File: src/rtl/wallace_mac_if.sv
// rtl/wallace_mac_if.sv - operand/result handshake bundle for wallace_mac
interface wallace_mac_if #(
    parameter int ACC_W = 40,
    parameter int LEN_W = 8
) ();
    logic             start;
    logic [LEN_W-1:0] len;
    logic             in_valid;
    logic             in_ready;
    logic [15:0]      a;
    logic [15:0]      b;
    logic             out_valid;
    logic             out_ready;
    logic [ACC_W-1:0] acc_out;
    logic             overflow;
    logic             busy;

    modport master (
        output start, len, in_valid, a, b, out_ready,
        input  in_ready, out_valid, acc_out, overflow, busy
    );

    modport slave (
        input  start, len, in_valid, a, b, out_ready,
        output in_ready, out_valid, acc_out, overflow, busy
    );
endinterface

File: src/rtl/wallace_mac.sv
// rtl/wallace_mac.sv - burst multiply-accumulate stage around a 16x16 Wallace-tree multiplier
module wallace_multiplier (
    input  logic [15:0] i_a,
    input  logic [15:0] i_b,
    output logic [31:0] o_p
);
    logic [31:0] w_rows [16];
    logic [31:0] w_next [16];

    // Row-level 3:2 carry-save reduction: 16 -> 11 -> 8 -> 6 -> 4 -> 3 -> 2 rows.
    always_comb begin
        int n;
        int m;
        for (int i = 0; i < 16; i++)
            w_rows[i] = i_b[i] ? (32'(i_a) << i) : 32'd0;
        n = 16;
        for (int s = 0; s < 6; s++) begin
            w_next = '{default: '0};
            m = 0;
            for (int g = 0; g < 5; g++) begin
                if (3 * g + 2 < n) begin
                    w_next[4'(m)]     = w_rows[4'(3*g)] ^ w_rows[4'(3*g+1)] ^ w_rows[4'(3*g+2)];
                    w_next[4'(m + 1)] = ((w_rows[4'(3*g)] & w_rows[4'(3*g+1)]) |
                                         (w_rows[4'(3*g)] & w_rows[4'(3*g+2)]) |
                                         (w_rows[4'(3*g+1)] & w_rows[4'(3*g+2)])) << 1;
                    m = m + 2;
                end
            end
            for (int j = 0; j < 16; j++) begin
                if (j >= 3 * (n / 3) && j < n) begin
                    w_next[4'(m)] = w_rows[j];
                    m = m + 1;
                end
            end
            w_rows = w_next;
            n = m;
        end
        o_p = w_rows[0] + w_rows[1];
    end
endmodule

module wallace_mac #(
    parameter int ACC_W = 40,
    parameter int LEN_W = 8
) (
    input  logic          clk,
    input  logic          rst,
    wallace_mac_if.slave  bus
);
    typedef enum logic [1:0] {S_IDLE, S_RUN, S_DRAIN, S_DONE} state_t;

    state_t           r_state;
    state_t           w_next_state;
    logic [LEN_W-1:0] r_len;
    logic [LEN_W-1:0] r_cnt;
    logic [15:0]      r_a;
    logic [15:0]      r_b;
    logic             r_v1;
    logic [31:0]      r_p;
    logic             r_v2;
    logic [ACC_W-1:0] r_acc;
    logic             r_ovf;
    logic [31:0]      w_prod;
    logic             w_xfer;
    logic             w_last;
    logic             w_start;
    logic [ACC_W:0]   w_sum;

    wallace_multiplier u_mul (
        .i_a (r_a),
        .i_b (r_b),
        .o_p (w_prod)
    );

    assign w_xfer  = bus.in_valid && (r_state == S_RUN);
    assign w_last  = w_xfer && ((r_cnt + LEN_W'(1)) == r_len);
    assign w_start = bus.start && (r_state == S_IDLE);
    assign w_sum   = {1'b0, r_acc} + (ACC_W+1)'(r_p);

    always_comb begin
        w_next_state = r_state;
        case (r_state)
            S_IDLE:  if (bus.start) w_next_state = (bus.len != '0) ? S_RUN : S_DONE;
            S_RUN:   if (w_last) w_next_state = S_DRAIN;
            // With no new accepts, S1 empty now means both stages are empty after this edge.
            S_DRAIN: if (!r_v1) w_next_state = S_DONE;
            S_DONE:  if (bus.out_ready) w_next_state = S_IDLE;
            default: w_next_state = S_IDLE;
        endcase
    end

    always_ff @(posedge clk) begin
        if (rst) begin
            r_state <= S_IDLE;
            r_len   <= '0;
            r_cnt   <= '0;
            r_a     <= '0;
            r_b     <= '0;
            r_v1    <= 1'b0;
            r_p     <= '0;
            r_v2    <= 1'b0;
            r_acc   <= '0;
            r_ovf   <= 1'b0;
        end else begin
            r_state <= w_next_state;
            r_v1    <= w_xfer;
            r_v2    <= r_v1;
            if (w_xfer) begin
                r_a <= bus.a;
                r_b <= bus.b;
            end
            if (r_v1)
                r_p <= w_prod;
            if (w_start) begin
                r_len <= bus.len;
                r_cnt <= '0;
                r_acc <= '0;
                r_ovf <= 1'b0;
            end else begin
                if (w_xfer)
                    r_cnt <= r_cnt + LEN_W'(1);
                if (r_v2) begin
                    r_acc <= w_sum[ACC_W-1:0];
                    r_ovf <= r_ovf | w_sum[ACC_W];
                end
            end
        end
    end

    assign bus.in_ready  = (r_state == S_RUN);
    assign bus.out_valid = (r_state == S_DONE);
    assign bus.busy      = (r_state != S_IDLE);
    assign bus.acc_out   = r_acc;
    assign bus.overflow  = r_ovf;
endmodule

File: src/flat_wrapper.sv
// flat-port wrapper written by rule: the top's interface ports become plain ports
module wallace_mac_flat 
#(
    parameter int ACC_W = 40,
    parameter int LEN_W = 8
)
  (clk, rst, bus_start, bus_len, bus_in_valid, bus_a, bus_b, bus_out_ready, bus_in_ready, bus_out_valid, bus_acc_out, bus_overflow, bus_busy);
  wallace_mac_if #(.ACC_W(ACC_W), .LEN_W(LEN_W)) bus_i ();
  input  logic clk;
  input  logic rst;
  input wire logic [$bits(bus_i.start)-1:0] bus_start;
  input wire logic [$bits(bus_i.len)-1:0] bus_len;
  input wire logic [$bits(bus_i.in_valid)-1:0] bus_in_valid;
  input wire logic [$bits(bus_i.a)-1:0] bus_a;
  input wire logic [$bits(bus_i.b)-1:0] bus_b;
  input wire logic [$bits(bus_i.out_ready)-1:0] bus_out_ready;
  output wire logic [$bits(bus_i.in_ready)-1:0] bus_in_ready;
  output wire logic [$bits(bus_i.out_valid)-1:0] bus_out_valid;
  output wire logic [$bits(bus_i.acc_out)-1:0] bus_acc_out;
  output wire logic [$bits(bus_i.overflow)-1:0] bus_overflow;
  output wire logic [$bits(bus_i.busy)-1:0] bus_busy;
  assign bus_i.start = bus_start;
  assign bus_i.len = bus_len;
  assign bus_i.in_valid = bus_in_valid;
  assign bus_i.a = bus_a;
  assign bus_i.b = bus_b;
  assign bus_i.out_ready = bus_out_ready;
  assign bus_in_ready = bus_i.in_ready;
  assign bus_out_valid = bus_i.out_valid;
  assign bus_acc_out = bus_i.acc_out;
  assign bus_overflow = bus_i.overflow;
  assign bus_busy = bus_i.busy;
  wallace_mac #(.ACC_W(ACC_W), .LEN_W(LEN_W)) u_core (.clk(clk), .rst(rst), .bus(bus_i));
endmodule
File: config.mk
export PLATFORM = asap7
export DESIGN_NAME = wallace_mac_flat
export DESIGN_NICKNAME = d
export VERILOG_FILES = /design/src/rtl/wallace_mac_if.sv /design/src/rtl/wallace_mac.sv /design/src/flat_wrapper.sv
export SDC_FILE = /design/constraint.sdc
export NUM_CORES = 1
export LEC_CHECK = 0
export BUFFER_PORTS_ARGS = -buffer_cell BUFx2_ASAP7_75t_R
export CAP_MARGIN = 20
export CORE_UTILIZATION = 46
export CORNER = WC
export CTS_CLUSTER_DIAMETER = 30
export DETAILED_ROUTE_END_ITERATION = 8
export GPL_TIMING_DRIVEN = 0
export PLACE_DENSITY = 0.82
export SLEW_MARGIN = 20
export SYNTH_ARGS = -nofsm -noshare
export SYNTH_HDL_FRONTEND = slang
export SYNTH_SLANG_ARGS = --single-unit
File: constraint.sdc
# times in ps, capacitances in fF
create_clock -name clk -period 560 [get_ports clk]
set_input_delay 0 -clock clk [delete_from_list [all_inputs] [get_ports clk]]
set_output_delay 0 -clock clk [all_outputs]
set_load 1 [all_outputs]
==> results.ini <==
[timing]
drv_slew = 0
fin_worst_skew_ps = 5.45
rsz0062_at_grt = false
slew_headroom_pct = 70.4
tns_ps = 0
finalCritPeriodShare_pct = 89.0
max_freq_mhz = 2010
finalSetupViolations = 0
worst_pin_slew_ps = 94.8
hold_viol_final = 0
period_minus_slack_ps = 498

[floorplan]
die_h_um = 8.54
ios = 89
die_x_um = 8.54
initial_utilization_pct = 48.9
row_count = 23
dieArea_um2 = 72.9
core_area_um2 = 40.2

[detailed_routing]
routedWlPerCell_um = 1.11
drtIter0Drc = 19
ant_nets = 0
routed_wl_um = 317
via_count = 1373
wl_m4_um = 41
routed_via_density = 4.82
wl_m3_um = 137
drc = 0
first_pass_iters = 2
drt-m2-wl_um = 105

[setup_path]
end_kind = register
required_ps = 617
crit_fanout = 8
crit_arrival_ps = 555
start_kind = register
path_class = reg -> reg

[synthesis]
synthTopCellsByCount = BUFx2 (55), DFFHQNx1 (19), NAND2x1 (14), OA211x2 (12), INVx1 (9)
synth.avg_cell_area_um2 = 0.115
ys_top_cells_by_area = DFFHQNx1 (28%), BUFx2 (20%), OA211x2 (7.1%)
synth.most_common_cell = BUFx2
synth.top_cell.area_share_pct = 28.1
syn_inst = 171
ys.flop_type = DFFHQNx1
synth_warnings = 1
synth_largest_area_cell = DFFHQNx1
synth_cell_types = 26
mappedNetlistArea_um2 = 19.7
yosysSeqAreaShare_pct = 28.1
async_flop_share_pct = 0
ys_ff_latch = 19

[placed_design]
placed_cell_area_um2 = 23.9
gp_congestion = 0.507
port_buffers = 15
dp_hpwl_um = 256

[clocking]
cts.sinks = 19
h-tree-depth = 1
clk_pin_slew_ps = 50
cts_setup_buffers = 0
root_buffer = BUFx2
cts_buffers = 3
cts-resized-gates = 0
clockBufferDepth = 2
insertion_delay_ps = 68
cts_tree = built

[grt]
track_usage_pct = 5.65
grt_max_degree = 11
grt_pass1_wl_um = 515
grt_pass1_vias = 1314
grt_overflow = 0

[power_and_ir_drop]
peakVddDrop_mv = 0.909
power.density_nw_per_um2 = 3200
power_leakage_nw = 339

[flow_run]
cap_violations = 0

[layout]
final_layout_size_suffix_gt1_share_pct = 51.0
nets = 285
area_growth_pct = 26.1
diodes = 0
final_util_pct = 61.7
final_area_um2 = 24.8

[status]
status = complete, no violations

[min_path]
hp-class = in -> reg

-- worst max-delay path: stages (launching register included) --
cell and delay (ps):
DFFHQNx1 90, BUFx6f 38, OR4x1 60, BUFx6f 35, OR3x2 68, XNOR2x1 22, OA211x2 41, AND5x1 61
OA211x2 47, BUFx6f 24
-- stage by stage --
step,hold WS [ps],worst slack (ps),std cells,power [mW]
after floorplan,-5.16,77.9,211,0.0607
after global placement,28.5,64.2,272,0.0643
after detailed placement,28.9,62.2,272,0.0645
after CTS,0.131,58.8,281,0.0794
after global routing,0.744,43.9,285,0.0826
final,3.51,61.7,285,0.0795
-- logic make-up (layout without fill, tap and decap cells) --
logic type	count (synthesis)	in the layout	synth area share [%]
AO/OA/AOI/OAI	24	24	13.7
XOR/XNOR	14	14	11.6
buffers and inverters	68	96	25.3
flip-flops	19	19	28.1
other	1	41	0.222
AND/OR/NAND/NOR	45	45	21.0
-- power by group --
part	internal, mW	switching [mW]
sequential	0.0347	0.00202
clock	0.00567	0.00950
combinational	0.0158	0.0115
-- cell type report --
cell class	instances	area [µm²]
multi-input cells	83	9.11
well taps	46	1.34
tie cells	41	1.79
repair buffers	24	1.75
plain buffers	59	4.59
clock buffers	4	0.292
inverters	9	0.394
fillers	240	15.4
flip-flops and latches	19	5.54
-- metal layers --
layer | track usage, % | up-vias | part of all wire (%)
M1 | - | 601 | -
M2 | 10.3 | 645 | 33
M3 | 10.9 | 89 | 43
M4 | 3.61 | 38 | 13
M5 | 3.10 | 0 | 10
M6 | 0 | 0 | 0
M7 | 0 | - | 0
-- what timing repair did --
item	CTS	global route
endpoints found under the setup margin	0	0
hold buffers	5	4
endpoints found under the hold margin	2	4
-- placed cells by master (no fill, tap or decap), types with 2 or more instances in the layout --
master	n
OA211x2	12
OR2x2	2
AO21x1	3
TIELOx1	41
OR3x1	7
XNOR2x1	2
OA21x2	3
NOR2x1	4
AND3x1	5
BUFx2	83
XOR2x2	4
NAND2x1	14
BUFx6f	4
XNOR2x2	8
AND2x2	5
OAI21x1	4
OR4x1	3
INVx1	9
DFFHQNx1	19
-- worst paths after layout --
path | start | slack (ps) | to | depth (start not counted)
hold / removal | bus_len[4] | 4 | u_core.r_len[4] | 3
setup reg to reg | u_core.r_cnt[1] | 62 | u_core.r_state[1] | 9
hold reg to reg | u_core.r_cnt[0] | 103 | u_core.r_cnt[0] | 2
setup / recovery | u_core.r_cnt[1] | 62 | u_core.r_state[1] | 9
-- sequential cells by signal, indices dropped and copies added (netlist names) --
signal,count
u_core.r_v1,1
u_core.r_cnt,8
u_core.r_state,2
u_core.r_len,8
Power figures use the tool's default switching activity.
